### config.mk
export PLATFORM = asap7
export DESIGN_NAME = lcd_frame_builder
export DESIGN_NICKNAME = d
export VERILOG_FILES = /design/src/rtl/lcd_frame_pkg.sv /design/src/rtl/bcd_to_ascii.sv /design/src/rtl/lcd_frame_builder.sv
export SDC_FILE = /design/constraint.sdc
export NUM_CORES = 1
export LEC_CHECK = 0
export BUFFER_PORTS_ARGS = -buffer_cell BUFx2_ASAP7_75t_R
export CAP_MARGIN = 10
export CORE_ASPECT_RATIO = 1.2
export CORE_MARGIN = 2
export CORE_UTILIZATION = 62
export CORNER = TC
export DETAILED_ROUTE_END_ITERATION = 7
export PLACE_DENSITY_LB_ADDON = 0.12
export SYNTH_ARGS = -nofsm -noshare
export SYNTH_HDL_FRONTEND = slang
export SYNTH_HIERARCHICAL = 1
export SYNTH_MINIMUM_KEEP_SIZE = 0
export SYNTH_SLANG_ARGS = --single-unit
### constraint.sdc
# times in ps, capacitances in fF
create_clock -name i_clk -period 480 [get_ports i_clk]
set_clock_uncertainty 15 [all_clocks]
set_input_delay 24 -clock i_clk [delete_from_list [all_inputs] [get_ports i_clk]]
set_output_delay 24 -clock i_clk [all_outputs]
set_load 3 [all_outputs]
### src/rtl/lcd_frame_pkg.sv
// Shared definitions for the LCD frame builder: word layout, character codes, FSM encoding.
// FRAME_DOUBLE_BUF_EN adds the SWAP state used by the double-buffered build.
package lcd_frame_pkg;

    localparam int unsigned WORD_W    = 11;
    localparam int unsigned RS_BIT    = 9;
    localparam int unsigned RW_BIT    = 8;
    localparam int unsigned FRAME_LEN = 11;
    localparam int unsigned IDX_W     = 4;

    localparam logic [7:0] CHAR_COLON = 8'h3A;
    localparam logic [7:0] CHAR_SPACE = 8'h20;
    localparam logic [7:0] CHAR_STAR  = 8'h2A;
    localparam logic [7:0] CHAR_QMARK = 8'h3F;
    localparam logic [7:0] CHAR_ZERO  = 8'h30;

`ifdef FRAME_DOUBLE_BUF_EN
    typedef enum logic [1:0] {
        S_IDLE  = 2'd0,
        S_LATCH = 2'd1,
        S_WRITE = 2'd2,
        S_SWAP  = 2'd3
    } state_t;
`else
    typedef enum logic [1:0] {
        S_IDLE  = 2'd0,
        S_LATCH = 2'd1,
        S_WRITE = 2'd2
    } state_t;
`endif

    // RW is always 0 (write) and bit 10 reserved 0
    function automatic logic [WORD_W-1:0] make_word(input logic rs, input logic [7:0] db);
        logic [WORD_W-1:0] w;
        w         = '0;
        w[RS_BIT] = rs;
        w[RW_BIT] = 1'b0;
        w[7:0]    = db;
        return w;
    endfunction

    // Power-on frame: "00:00:00" with alarm off; entries past the frame read as 0
    function automatic logic [WORD_W-1:0] default_word(input int unsigned idx,
                                                       input logic [7:0] ddram);
        logic [WORD_W-1:0] w;
        case (idx)
            0:                  w = make_word(1'b0, ddram);
            1, 2, 4, 5, 7, 8:   w = make_word(1'b1, CHAR_ZERO);
            3, 6:               w = make_word(1'b1, CHAR_COLON);
            9, 10:              w = make_word(1'b1, CHAR_SPACE);
            default:            w = '0;
        endcase
        return w;
    endfunction

endpackage

### src/rtl/bcd_to_ascii.sv
// One BCD digit to its ASCII character; non-decimal codes show as '?'.
module bcd_to_ascii
    import lcd_frame_pkg::*;
(
    input  logic [3:0] bcd,
    output logic [7:0] ascii
);

    assign ascii = (bcd <= 4'd9) ? (CHAR_ZERO + 8'(bcd)) : CHAR_QMARK;

endmodule

### src/rtl/lcd_frame_builder.sv
// Builds the 11-entry LCD command frame (DDRAM address + "HH:MM:SS" + alarm marker).
// FRAME_DOUBLE_BUF_EN selects two banks swapped on i_frame_done instead of in-place writes.
module lcd_frame_builder
    import lcd_frame_pkg::*;
#(
    parameter int unsigned WIDTH_MEM = 4,
    parameter logic [7:0]  DDRAM_POS = 8'h80
) (
    input  logic                 i_clk,
    input  logic                 i_rst_n,
    input  logic                 i_update,
    input  logic [7:0]           i_hours,
    input  logic [7:0]           i_minutes,
    input  logic [7:0]           i_seconds,
    input  logic                 i_alarm_on,
    input  logic                 i_frame_done,
    input  logic [WIDTH_MEM-1:0] i_rd_addr,
    output logic [WORD_W-1:0]    o_rd_command,
    output logic [WIDTH_MEM-1:0] o_addr_begin,
    output logic [WIDTH_MEM-1:0] o_addr_end,
    output logic                 o_busy
);

    localparam int unsigned DEPTH = 2 ** WIDTH_MEM;
`ifdef FRAME_DOUBLE_BUF_EN
    localparam int unsigned BANK_W = 1;
`else
    localparam int unsigned BANK_W = 0;
`endif
    localparam int unsigned MEM_AW    = WIDTH_MEM + BANK_W;
    localparam int unsigned MEM_DEPTH = 2 ** MEM_AW;

    state_t             state_q, state_d;
    logic               pending_q, pending_d;
    logic               busy_d;
    logic               wr_en;
    logic               last_write;
    logic [IDX_W-1:0]   idx_q;
    logic [7:0]         hours_q, minutes_q, seconds_q;
    logic               alarm_q;
    logic [WORD_W-1:0]  wr_word;
    logic [MEM_AW-1:0]  wr_addr, rd_addr;
    logic [WORD_W-1:0]  mem [MEM_DEPTH];
    logic [3:0]         digit [6];
    logic [7:0]         ascii [6];

    assign o_addr_begin = '0;
    assign o_addr_end   = WIDTH_MEM'(FRAME_LEN - 1);
    assign last_write   = (idx_q == IDX_W'(FRAME_LEN - 1));

    // Digit converters on the latched time, ordered as they appear on screen
    assign digit[0] = hours_q[7:4];
    assign digit[1] = hours_q[3:0];
    assign digit[2] = minutes_q[7:4];
    assign digit[3] = minutes_q[3:0];
    assign digit[4] = seconds_q[7:4];
    assign digit[5] = seconds_q[3:0];

    for (genvar g = 0; g < 6; g++) begin : g_digit
        bcd_to_ascii u_bcd_to_ascii (
            .bcd   (digit[g]),
            .ascii (ascii[g])
        );
    end

`ifdef FRAME_DOUBLE_BUF_EN
    logic active_q;
    logic swap_en;
    assign wr_addr = {~active_q, WIDTH_MEM'(idx_q)};
    assign rd_addr = {active_q, i_rd_addr};
`else
    logic frame_done_unused;
    assign frame_done_unused = i_frame_done;
    assign wr_addr = WIDTH_MEM'(idx_q);
    assign rd_addr = i_rd_addr;
`endif

    // State register
    always_ff @(posedge i_clk or negedge i_rst_n) begin
        if (!i_rst_n) begin
            state_q   <= S_IDLE;
            pending_q <= 1'b0;
        end else begin
            state_q   <= state_d;
            pending_q <= pending_d;
        end
    end

    // Next-state; any request while not idle folds into the single pending slot
    always_comb begin
        state_d   = state_q;
        pending_d = pending_q;
        if (state_q != S_IDLE && i_update) begin
            pending_d = 1'b1;
        end
        case (state_q)
            S_IDLE: begin
                pending_d = 1'b0;
                if (i_update || pending_q) begin
                    state_d = S_LATCH;
                end
            end
            S_LATCH: state_d = S_WRITE;
            S_WRITE: begin
                if (last_write) begin
`ifdef FRAME_DOUBLE_BUF_EN
                    state_d = S_SWAP;
`else
                    state_d = S_IDLE;
`endif
                end
            end
`ifdef FRAME_DOUBLE_BUF_EN
            S_SWAP: begin
                if (i_frame_done) begin
                    state_d = S_IDLE;
                end
            end
`endif
            default: state_d = S_IDLE;
        endcase
    end

    // Outputs; busy stays up across a queued rebuild so there is no gap
    always_comb begin
        busy_d = (state_d != S_IDLE) || pending_d;
        wr_en  = (state_q == S_WRITE);
`ifdef FRAME_DOUBLE_BUF_EN
        swap_en = (state_q == S_SWAP) && i_frame_done;
`endif
    end

    // Character for the entry currently being written
    always_comb begin
        wr_word = '0;
        case (idx_q)
            4'd0:    wr_word = make_word(1'b0, DDRAM_POS);
            4'd1:    wr_word = make_word(1'b1, ascii[0]);
            4'd2:    wr_word = make_word(1'b1, ascii[1]);
            4'd3:    wr_word = make_word(1'b1, CHAR_COLON);
            4'd4:    wr_word = make_word(1'b1, ascii[2]);
            4'd5:    wr_word = make_word(1'b1, ascii[3]);
            4'd6:    wr_word = make_word(1'b1, CHAR_COLON);
            4'd7:    wr_word = make_word(1'b1, ascii[4]);
            4'd8:    wr_word = make_word(1'b1, ascii[5]);
            4'd9:    wr_word = make_word(1'b1, CHAR_SPACE);
            4'd10:   wr_word = make_word(1'b1, alarm_q ? CHAR_STAR : CHAR_SPACE);
            default: wr_word = '0;
        endcase
    end

    // Datapath: shadow time, write index, busy flag and frame storage
    always_ff @(posedge i_clk or negedge i_rst_n) begin
        if (!i_rst_n) begin
            busy_q_reset();
        end else begin
            o_busy <= busy_d;
            if (state_q == S_LATCH) begin
                hours_q   <= i_hours;
                minutes_q <= i_minutes;
                seconds_q <= i_seconds;
                alarm_q   <= i_alarm_on;
                idx_q     <= '0;
            end else if (wr_en) begin
                idx_q <= idx_q + IDX_W'(1);
            end
            if (wr_en) begin
                mem[wr_addr] <= wr_word;
            end
`ifdef FRAME_DOUBLE_BUF_EN
            if (swap_en) begin
                active_q <= ~active_q;
            end
`endif
        end
    end

    task automatic busy_q_reset();
        o_busy    <= 1'b0;
        hours_q   <= '0;
        minutes_q <= '0;
        seconds_q <= '0;
        alarm_q   <= 1'b0;
        idx_q     <= '0;
        for (int unsigned i = 0; i < MEM_DEPTH; i++) begin
            mem[i] <= default_word(i % DEPTH, DDRAM_POS);
        end
`ifdef FRAME_DOUBLE_BUF_EN
        active_q  <= 1'b0;
`endif
    endtask

    assign o_rd_command = mem[rd_addr];

endmodule

==> flow_summary_export.csv, run 1 <==
group,metric,value,unit
die,die_w,17.7,um
yosys,synth.avg_cell_area,0.138,sq um
die,initial_core_util,0.635,
cells_and_area,area_delta_synth_final,14.7,%
power,power_density,10000,nW/um^2
cells_and_area,nFillCells,1134,
clock_network,clk_latency,87,ps
power,ir_drop,4.00,mV
cells_and_area,num_antenna_cells,0,
setup_path,r2r_slack,104,ps
timing,tns,0,ps
drt,wl,2780,um
clock_network,cts.sinks,177,
cells_and_area,ff_latch_area,67.1,sq um
drt,firstDrtPassIters,3,
cells_and_area,multiInputGateArea,57.2,sq um
drt,via_count,9608,
setup_path,end_kind,"output pin",
timing,period_needed,382,ps
cells_and_area,layout.nets,1316,
clock_network,cts-buffers-inserted,17,
clock_network,htreeDepth,4,
drt,post_drt_via_cell_ratio,6.79,
timing,finalCritPeriodShare,0.796,
place,place_congestion,0.552,
grt,grt_pass1_wl,4440,um
clock_network,tritoncts,"built",
place,io_buffers,41,
yosys,ys_ff_latch,177,
power,p_leak,105,nW
yosys,synthCells,1011,
yosys,synth-async-reset-ratio,1.00,
drt,drc,0,
yosys,ys_dominant_reg_cell,"DFFASRHQNx1",
grt,overflow,0,
clock_network,clock-root-buffer,"BUFx4",
drt,dr.first_iter.drc_count,294,
run,maxCapViolCount,0,
timing,tightest_slew,162,ps
setup_path,startpoint_type,"input pin",
hold_path,holdPathEnd,"o_busy",
power,design_power_total,1.61,mW
die,rows,60,
die,io_pins,53,
grt,grt_use_total,0.0935,
setup_path,worstPathRequired,441,ps
hold_path,hp-class,"input pin to register",
timing,setup_viol,0,
die,core_area,220,sq um
cells_and_area,stdcell_count,1415,
timing,slew_headroom,0.495,
setup_path,cp.arrival,343,ps
grt,first_global_vias,8611,
clock_network,clk_path_buf_depth,2,
cells_and_area,drive_gt1_frac,0.296,
yosys,yosysWarnings,38,
hold_path,min_from,"i_update",
setup_path,crit_type,"input pin to output pin",
die,dieArea,362,sq um
yosys,ys_seq_area_frac,0.480,
timing,slew_viol_final,0,
yosys,synth.distinct_cells,38,
setup_path,reg2reg_depth,5,
setup_path,r2r_end,"mem[128]",
clock_network,postCtsSetupBuffers,0,
hold_path,holdPathStages,5,
yosys,netlist_area,140,sq um
timing,max_clock_freq,2620,MHz
drt,ant_nets,0,
timing,rsz0062_at_grt,"no",
grt,grt_max_degree,60,
place,dp_cells,1274,
place,hpwlAfterDp,1730,um
status,outcome,"completed",
setup_path,worstReg2RegStart,"idx_q[0]",
clock_network,clk_pin_slew,17,ps
timing,timing.final.hold_violations,0,
clock_network,cts_hold_buf,110,
drt,post_drt_wl_per_cell,1.97,um
setup_path,crit_fanout,26,
die,die_h,20.5,um
==> layout by cell type, fill, tap and decap left out, types with 3 or more instances in the layout <==
| cell type | n |
|---|---|
| BUFx10 | 18 |
| BUFx2 | 148 |
| AND2x2 | 20 |
| NOR2x1 | 106 |
| OR4x1 | 9 |
| OR2x2 | 8 |
| INVx4 | 4 |
| TIELOx1 | 20 |
| NAND2x2 | 4 |
| OR3x1 | 30 |
| INVx3 | 7 |
| AO32x1 | 7 |
| AO21x1 | 90 |
| TIEHIx1 | 191 |
| DFFASRHQNx1 | 177 |
| AOI21x1 | 3 |
| BUFx3 | 10 |
| BUFx6f | 5 |
| NAND2x1 | 125 |
| OA21x2 | 64 |
| INVx1 | 102 |
| OA211x2 | 72 |
| CKINVDCx5p33 | 3 |
| AND3x1 | 37 |
| AO21x2 | 6 |
| AND4x1 | 8 |
==> routing by layer <==
| metal | global-route usage | part of all wire | vias up | wire length [um] |
|---|---|---|---|---|
| M6 | 0 | 0 | 0 | 0 |
| M4 | 0.0194 | 0.11 | 47 | 297 |
| M5 | 0.0167 | 0.016 | 0 | 44 |
| M1 | - | - | 3595 | - |
| M3 | 0.205 | 0.54 | 647 | 1490 |
| M7 | 0 | 0 | - | 0 |
| M2 | 0.212 | 0.34 | 5319 | 946 |
==> kinds of logic after synthesis <==
family                 Yosys count  share of synthesized area
buffers and inverters          218                      0.107
AO/OA/AOI/OAI                  247                      0.181
XOR/XNOR                         2                    0.00229
AND/OR/NAND/NOR                353                      0.226
flip-flops                     177                      0.480
other                           14                    0.00438
==> state kept, by name, indices dropped and copies added (netlist names) <==
| name | flops |
|---|---|
| alarm_q | 1 |
| hours_q | 8 |
| idx_q | 4 |
| mem | 144 |
| minutes_q | 8 |
| o_busy | 1 |
| pending_q | 1 |
| seconds_q | 8 |
| state_q | 2 |
==> how the worst max path moves through the flow <==
stage | from | to | slack [ps] | cells after the start
2_1_floorplan | state_q[0] | mem[71] | 204 | 7
3_3_place_gp | i_rd_addr[1] | o_rd_command[3] | 103 | 7
3_5_place_dp | i_rd_addr[1] | o_rd_command[1] | 105 | 7
4_1_cts | i_rd_addr[1] | o_rd_command[1] | 105 | 7
5_1_grt | i_rd_addr[1] | o_rd_command[1] | 86 | 7
6_report | i_rd_addr[1] | o_rd_command[3] | 98 | 7
==> power breakdown <==
part,internal [mW],leakage (nW),switching (mW)
Sequential,0.489,27.4,0.0977
Combinational,0.339,71.0,0.336
Clock,0.177,7.04,0.175
Total,1.00,105,0.608
==> synthesized netlist by cell type, types with 3 or more instances <==
| cell | instances | share of area |
|---|---|---|
| OA21x2 | 64 | 0.047 |
| AO21x2 | 6 | 0.0044 |
| AND4x1 | 8 | 0.0058 |
| OA211x2 | 72 | 0.060 |
| NOR2x1 | 106 | 0.066 |
| OR2x2 | 8 | 0.0050 |
| AND2x2 | 20 | 0.013 |
| AO21x1 | 90 | 0.056 |
| TIEHIx1 | 7 | 0.0022 |
| OR3x1 | 30 | 0.019 |
| BUFx3 | 27 | 0.017 |
| INVx1 | 102 | 0.032 |
| AOI21x1 | 3 | 0.0025 |
| OR4x1 | 9 | 0.0066 |
| NAND2x2 | 4 | 0.0042 |
| BUFx4f | 3 | 0.0025 |
| AO32x1 | 7 | 0.0058 |
| BUFx6f | 13 | 0.014 |
| BUFx2 | 63 | 0.033 |
| TIELOx1 | 7 | 0.0022 |
| DFFASRHQNx1 | 177 | 0.48 |
| AND3x1 | 37 | 0.023 |
| NAND2x1 | 125 | 0.078 |
| BUFx12f | 3 | 0.0056 |
==> through the flow <==
| step | setup slack (ps) | hold WS (ps) | instance area, sq um | utilization |
|---|---|---|---|---|
| final | 98.0 | 4.87 | 161 | 0.728 |
| after global routing | 86.2 | 1.02 | 161 | 0.728 |
| after CTS | 105 | 0.527 | 161 | 0.728 |
| after floorplan | 204 | -17.7 | 149 | - |
| after global placement | 103 | 33.5 | 147 | 0.665 |
| after detailed placement | 105 | 33.8 | 147 | 0.665 |
==> worst max-delay path: stages <==
cell,delay (ps)
BUFx2,45
INVx1,86
OA211x2,72
OR3x1,34
AND3x1,21
AO21x1,25
BUFx2,25
==> layout make-up <==
class	instances	area share
Inverter	109	0.0314
Sequential cell	177	0.418
Multi-Input combinational cell	602	0.356
Clock inverter	12	0.0124
Tie cell	211	0.0575
Tap cell	120	0.0218
Clock buffer	19	0.0235
Timing Repair Buffer	165	0.0790
No activity file was read; power rests on OpenSTA's default activity.
==> run 2, diff against run 1 <==
--- a/config.mk
+++ b/config.mk
@@ -9,7 +9,7 @@
 export CAP_MARGIN = 10
 export CORE_ASPECT_RATIO = 1.2
 export CORE_MARGIN = 2
-export CORE_UTILIZATION = 62
+export CORE_UTILIZATION = 56
 export CORNER = TC
 export DETAILED_ROUTE_END_ITERATION = 7
 export PLACE_DENSITY_LB_ADDON = 0.12
==> constraint.sdc (replaced) <==
# times in ps, capacitances in fF
create_clock -name i_clk -period 330 [get_ports i_clk]
set_clock_uncertainty 15 [all_clocks]
set_input_delay 16.5 -clock i_clk [delete_from_list [all_inputs] [get_ports i_clk]]
set_output_delay 16.5 -clock i_clk [all_outputs]
set_load 3 [all_outputs]
==> flow_summary_export.csv, run 2 (synthesis gave the netlist of run 1 again) <==
group,metric,value,unit
status,outcome,"finished with violations",
status,violations,"negative setup slack",
cells_and_area,num_antenna_cells,0,
grt,grt_pass1_wl,4640,um
setup_path,crit_fanout,2,
grt,grt_max_degree,50,
setup_path,startpoint_type,"register",
cells_and_area,mostFrequentLayoutCells,"TIEHIx1, DFFASRHQNx1, BUFx2",
power,pwr-share-seq,0.343,
drt,wl,2930,um
timing,setup_viol,5,
drt,post_drt_via_cell_ratio,6.61,
setup_path,end_kind,"output pin",
cells_and_area,final_common_cell,"TIEHIx1",
grt,first_global_vias,9066,
drt,drc,0,
place,place_congestion,0.558,
drt,via_count,9922,
setup_path,worstReg2RegStart,"idx_q[0]",
die,die_h,21.3,um
power,power_density,14400,nW/um^2
cells_and_area,final_util,0.687,
drt,dr.first_iter.drc_count,310,
drt,post_drt_wl_per_cell,1.95,um
die,rows,63,
die,die_w,18.4,um
place,hpwlAfterDp,1870,um
power,comb_power_share,0.433,
setup_path,critPathMaxStageDelay,64,ps
die,core_area,244,sq um
power,p_leak,118,nW
drt,wl_m3,1590,um
setup_path,r2r_slack,22,ps
drt,wl_m2,1050,um
clock_network,cts-buffers-inserted,17,
cells_and_area,largest_register_ffs,144,
power,switching_power,0.933,mW
clock_network,clk_latency,88,ps
place,io_buffers,41,
cells_and_area,layout.nets,1395,
setup_path,reg2reg_depth,6,
clock_network,cts.sinks,177,
setup_path,cp.arrival,300,ps
die,dieArea,393,sq um
timing,slew_headroom,0.396,
die,initial_core_util,0.573,
power,ir_drop,8.08,mV
setup_path,cp_slowest_cell,"DFFASRHQNx1",
setup_path,r2r_end,"mem[158]",
setup_path,crit_type,"register to output pin",
timing,rsz0062_at_grt,"yes",
timing,finalCritPeriodShare,1.00,
clock_network,clk_path_buf_depth,2,
setup_path,path_cells,"NAND2x1 > OA211x2 > AO21x1 > AO21x1 > AO21x1 > BUFx3",
cells_and_area,area_delta_synth_final,20.0,%
timing,layout_setup_ws,-1.49,ps
clock_network,clk_pin_slew,20,ps
setup_path,crit_top_cell,"AO21x1",
timing,slew_viol_final,0,
power,design_power_total,2.43,mW
hold_path,hp-class,"input pin to async pin",
power,switching_share,0.385,
cells_and_area,largest_register,"mem",
setup_path,cpLargestDelayFamily,"compound AO/OA/AOI/OAI gates",
clock_network,clock-root-buffer,"BUFx4",
cells_and_area,drive_gt1_frac,0.337,
drt,wl_m4,248,um
setup_path,crit_buf_inv,1,
power,pwr-share-clk,0.224,
clock_network,tritoncts,"built",
clock_network,htreeDepth,4,
timing,timing.final.hold_violations,0,
drt,firstDrtPassIters,4,
power,p_int,1.49,mW
die,io_pins,53,
drt,ant_nets,0,
cells_and_area,final_cell_area,168,sq um
timing,tightest_slew,193,ps
setup_path,worstPathRequired,299,ps
timing,period_needed,331,ps
grt,overflow,0,
run,maxCapViolCount,0,
timing,max_clock_freq,3020,MHz
grt,grt_use_total,0.0904,
place,placed_area,149,sq um
[run 2: worst min-delay path: cells and delay by family]
family	cells	cell delay [ps]
buffers and inverters	5	137
[run 2: what timing repair did]
item | CTS | global route
setup endpoints to repair | 9 | 9
pin swaps | 27 | 22
gates resized for setup | 9 | 0
hold endpoints to repair | 205 | 0
setup buffers | 23 | 13
hold buffers | 134 | 0
[run 2: per-layer routing]
| layer | vias to the layer above | part of all wire | GRT usage |
|---|---|---|---|
| M4 | 41 | 0.085 | 0.0227 |
| M5 | 0 | 0.015 | 0.0170 |
| M3 | 536 | 0.54 | 0.200 |
| M1 | 3754 | - | - |
| M7 | - | 0 | 0 |
| M6 | 0 | 0 | 0 |
| M2 | 5591 | 0.36 | 0.198 |
[run 2: final cells by class]
cell class / instances / area [sq um]
Fill cell: 1230 / 76.4
Sequential cell: 177 / 67.1
Multi-Input combinational cell: 602 / 57.2
Timing Repair Buffer: 244 / 19.6
Tie cell: 211 / 9.23
Inverter: 109 / 5.04
Tap cell: 126 / 3.67
Clock buffer: 17 / 3.37
Clock inverter: 15 / 2.68
[run 2: stage by stage]
step | TNS [ps] | cells | setup slack [ps] | hold slack, ps
after detailed placement | 0 | 1299 | 28.3 | 16.1
after floorplan | 0 | 1208 | 54.5 | -25.2
after global routing | -87.9 | 1501 | -11.8 | 8.19
after CTS | -16.3 | 1488 | -4.31 | 7.01
after global placement | 0 | 1299 | 28.8 | 16.0
final | -5.30 | 1501 | -1.49 | 8.73
[run 2: how the worst max path moves through the flow]
stage / slack, ps / cells past startpoint / end / from
after floorplan: 54 / 7 / mem[71] / state_q[0]
after global placement: 29 / 6 / mem[155] / idx_q[2]
after detailed placement: 28 / 6 / mem[122] / idx_q[2]
after CTS: -4 / 6 / o_rd_command[5] / mem[71]
after global routing: -12 / 6 / o_rd_command[5] / mem[71]
final: -1 / 6 / o_rd_command[9] / mem[108]
[run 2: power by group through the flow]
| stage | Clock (mW) | Combinational [mW] | Sequential (mW) |
|---|---|---|---|
| 2_1_floorplan | 0 | 0.862 | 0.830 |
| 3_3_place_gp | 0 | 0.915 | 0.847 |
| 3_5_place_dp | 0 | 0.922 | 0.847 |
| 4_1_cts | 0.546 | 1.02 | 0.832 |
| 5_1_grt | 0.566 | 1.10 | 0.842 |
| 6_report | 0.543 | 1.05 | 0.833 |
==> run 3, diff against run 2 <==
==> constraint.sdc (replaced) <==
# times in ps, capacitances in fF
create_clock -name i_clk -period 290 [get_ports i_clk]
set_clock_uncertainty 15 [all_clocks]
set_input_delay 14.5 -clock i_clk [delete_from_list [all_inputs] [get_ports i_clk]]
set_output_delay 14.5 -clock i_clk [all_outputs]
set_load 3 [all_outputs]
==> flow_summary_export.csv, run 3 (synthesis gave the netlist of run 1 again) <==
group,metric,value,unit
power,power_density,16100,nW/um^2
place,hpwlAfterDp,1940,um
grt,first_global_vias,9054,
drt,post_drt_via_cell_ratio,6.58,
drt,wl,2970,um
power,ir_drop,9.18,mV
cells_and_area,layout.nets,1431,
drt,via_count,10109,
place,place_congestion,0.579,
setup_path,r2r_slack,3,ps
clock_network,clock-root-buffer,"BUFx4",
timing,setup_viol,9,
timing,max_clock_freq,3040,MHz
grt,overflow,0,
cells_and_area,num_antenna_cells,0,
timing,finalCritPeriodShare,1.14,
timing,layout_setup_ws,-39.5,ps
timing,timing.final.hold_violations,0,
setup_path,crit_buf_inv,1,
hold_path,hp-class,"input pin to async pin",
setup_path,crit_type,"register to output pin",
setup_path,worstReg2RegStart,"minutes_q[1]",
place,placed_area,151,sq um
timing,slew_headroom,0.392,
place,io_buffers,41,
drt,dr.first_iter.drc_count,233,
clock_network,clk_pin_slew,18,ps
die,core_area,244,sq um
drt,post_drt_wl_per_cell,1.93,um
setup_path,startpoint_type,"register",
cells_and_area,stdcell_count,1537,
cells_and_area,drive_gt1_frac,0.359,
cells_and_area,ff_latch_area,67.1,sq um
clock_network,clk_latency,90,ps
cells_and_area,multiInputGateArea,57.3,sq um
grt,grt_max_degree,48,
die,rows,63,
clock_network,tritoncts,"built",
drt,ant_nets,0,
timing,tightest_slew,194,ps
grt,grt_pass1_wl,4720,um
cells_and_area,final_cell_area,172,sq um
die,die_w,18.4,um
setup_path,crit_top_cell,"AO21x1",
setup_path,cpLargestDelayFamily,"compound AO/OA/AOI/OAI gates",
setup_path,crit_fanout,2,
setup_path,end_kind,"output pin",
cells_and_area,area_delta_synth_final,22.8,%
place,dp_cells,1323,
cells_and_area,largest_register_ffs,144,
clock_network,cts-buffers-inserted,17,
cells_and_area,mostFrequentLayoutCells,"TIEHIx1, DFFASRHQNx1, BUFx2",
cells_and_area,final_common_cell,"TIEHIx1",
timing,period_needed,329,ps
clock_network,htreeDepth,4,
setup_path,worstPathRequired,261,ps
drt,wl_m3,1600,um
run,maxCapViolCount,0,
die,io_pins,53,
die,initial_core_util,0.573,
setup_path,cp.arrival,300,ps
die,dieArea,393,sq um
drt,firstDrtPassIters,4,
power,p_leak,125,nW
cells_and_area,nFillCells,1228,
grt,grt_use_total,0.0916,
setup_path,critPathMaxStageDelay,63,ps
setup_path,r2r_end,"mem[78]",
setup_path,path_cells,"NAND2x1 > OA211x2 > AO21x1 > OA21x2 > AO21x1 > BUFx3",
setup_path,reg2reg_depth,7,
drt,wl_m2,1050,um
clock_network,clk_path_buf_depth,2,
status,outcome,"finished with violations",
timing,rsz0062_at_grt,"yes",
cells_and_area,largest_register,"mem",
clock_network,cts.sinks,177,
timing,slew_viol_final,0,
setup_path,cp_slowest_cell,"DFFASRHQNx1",
drt,wl_m4,276,um
die,die_h,21.3,um
status,violations,"negative setup slack",
drt,drc,0,
==> run 3: cell count changes in the layout (fill, tap and decap cells not counted), moves of 2 or more <==
| cell | before | now |
|---|---|---|
| CKINVDCx5p33 | 0 | 3 |
| OR3x2 | 0 | 3 |
| INVx8 | 5 | 2 |
| BUFx3 | 69 | 92 |
| CKINVDCx10 | 2 | 0 |
| BUFx6f | 9 | 19 |
| BUFx10 | 17 | 19 |
| INVx1 | 102 | 100 |
| INVx2 | 2 | 4 |
| OR3x1 | 30 | 27 |
==> run 3: tightest hold or removal path: stages <==
cell	delay, ps
BUFx2	13
BUFx2	16
BUFx2	16
BUFx5	18
BUFx2	76
==> run 3: area by class of cell <==
class | instances | area share
Timing Repair Buffer | 280 | 0.137
Multi-Input combinational cell | 602 | 0.333
Tie cell | 211 | 0.0537
Inverter | 109 | 0.0298
Clock buffer | 19 | 0.0218
Clock inverter | 13 | 0.0128
Sequential cell | 177 | 0.390
Tap cell | 126 | 0.0214
==> run 3: where the power goes <==
group / internal, mW / switching [mW] / total [mW]
Clock: 0.296 / 0.305 / 0.601
Combinational: 0.621 / 0.590 / 1.21
Sequential: 0.808 / 0.138 / 0.946
Total: 1.73 / 1.03 / 2.76
==> run 3: what timing repair did <==
item / in CTS / in global routing
pin swaps: 21 / 34
resized for setup: 12 / 9
hold endpoints to repair: 205 / 0
setup endpoints to repair: 23 / 41
gates cloned: 1 / 0
setup buffers: 31 / 16
hold buffers: 134 / 0
==> run 3: how the worst max path moves through the flow <==
stage | from | endpoint | slack, ps | cells after the start
global placement | idx_q[0] | mem[114] | -0.6 | 6
finish | mem[103] | o_rd_command[4] | -39 | 6
floorplan | state_q[0] | mem[71] | 14 | 7
global route | mem[71] | o_rd_command[5] | -51 | 6
detailed placement | idx_q[2] | mem[115] | -0.7 | 7
CTS | mem[47] | o_rd_command[3] | -42 | 6
==> run 3: routing by layer <==
layer,track usage,up-vias,share of wire
M1,-,3826,-
M2,0.204,5670,0.35
M3,0.200,577,0.54
M4,0.0237,36,0.093
M5,0.0165,0,0.013
M6,0,0,0
M7,0,-,0
==> run 3: stage by stage <==
step	total power [mW]	TNS (ps)	utilization	hold slack (ps)	setup WS, ps
5_1_grt	2.85	-427	0.703	6.83	-51.4
6_report	2.76	-321	0.703	9.42	-39.5
2_1_floorplan	1.92	0	-	-27.2	14.5
4_1_cts	2.72	-342	0.696	5.76	-42.1
3_5_place_dp	2.05	-0.710	0.620	13.0	-0.710
3_3_place_gp	2.05	-0.624	0.620	13.9	-0.559
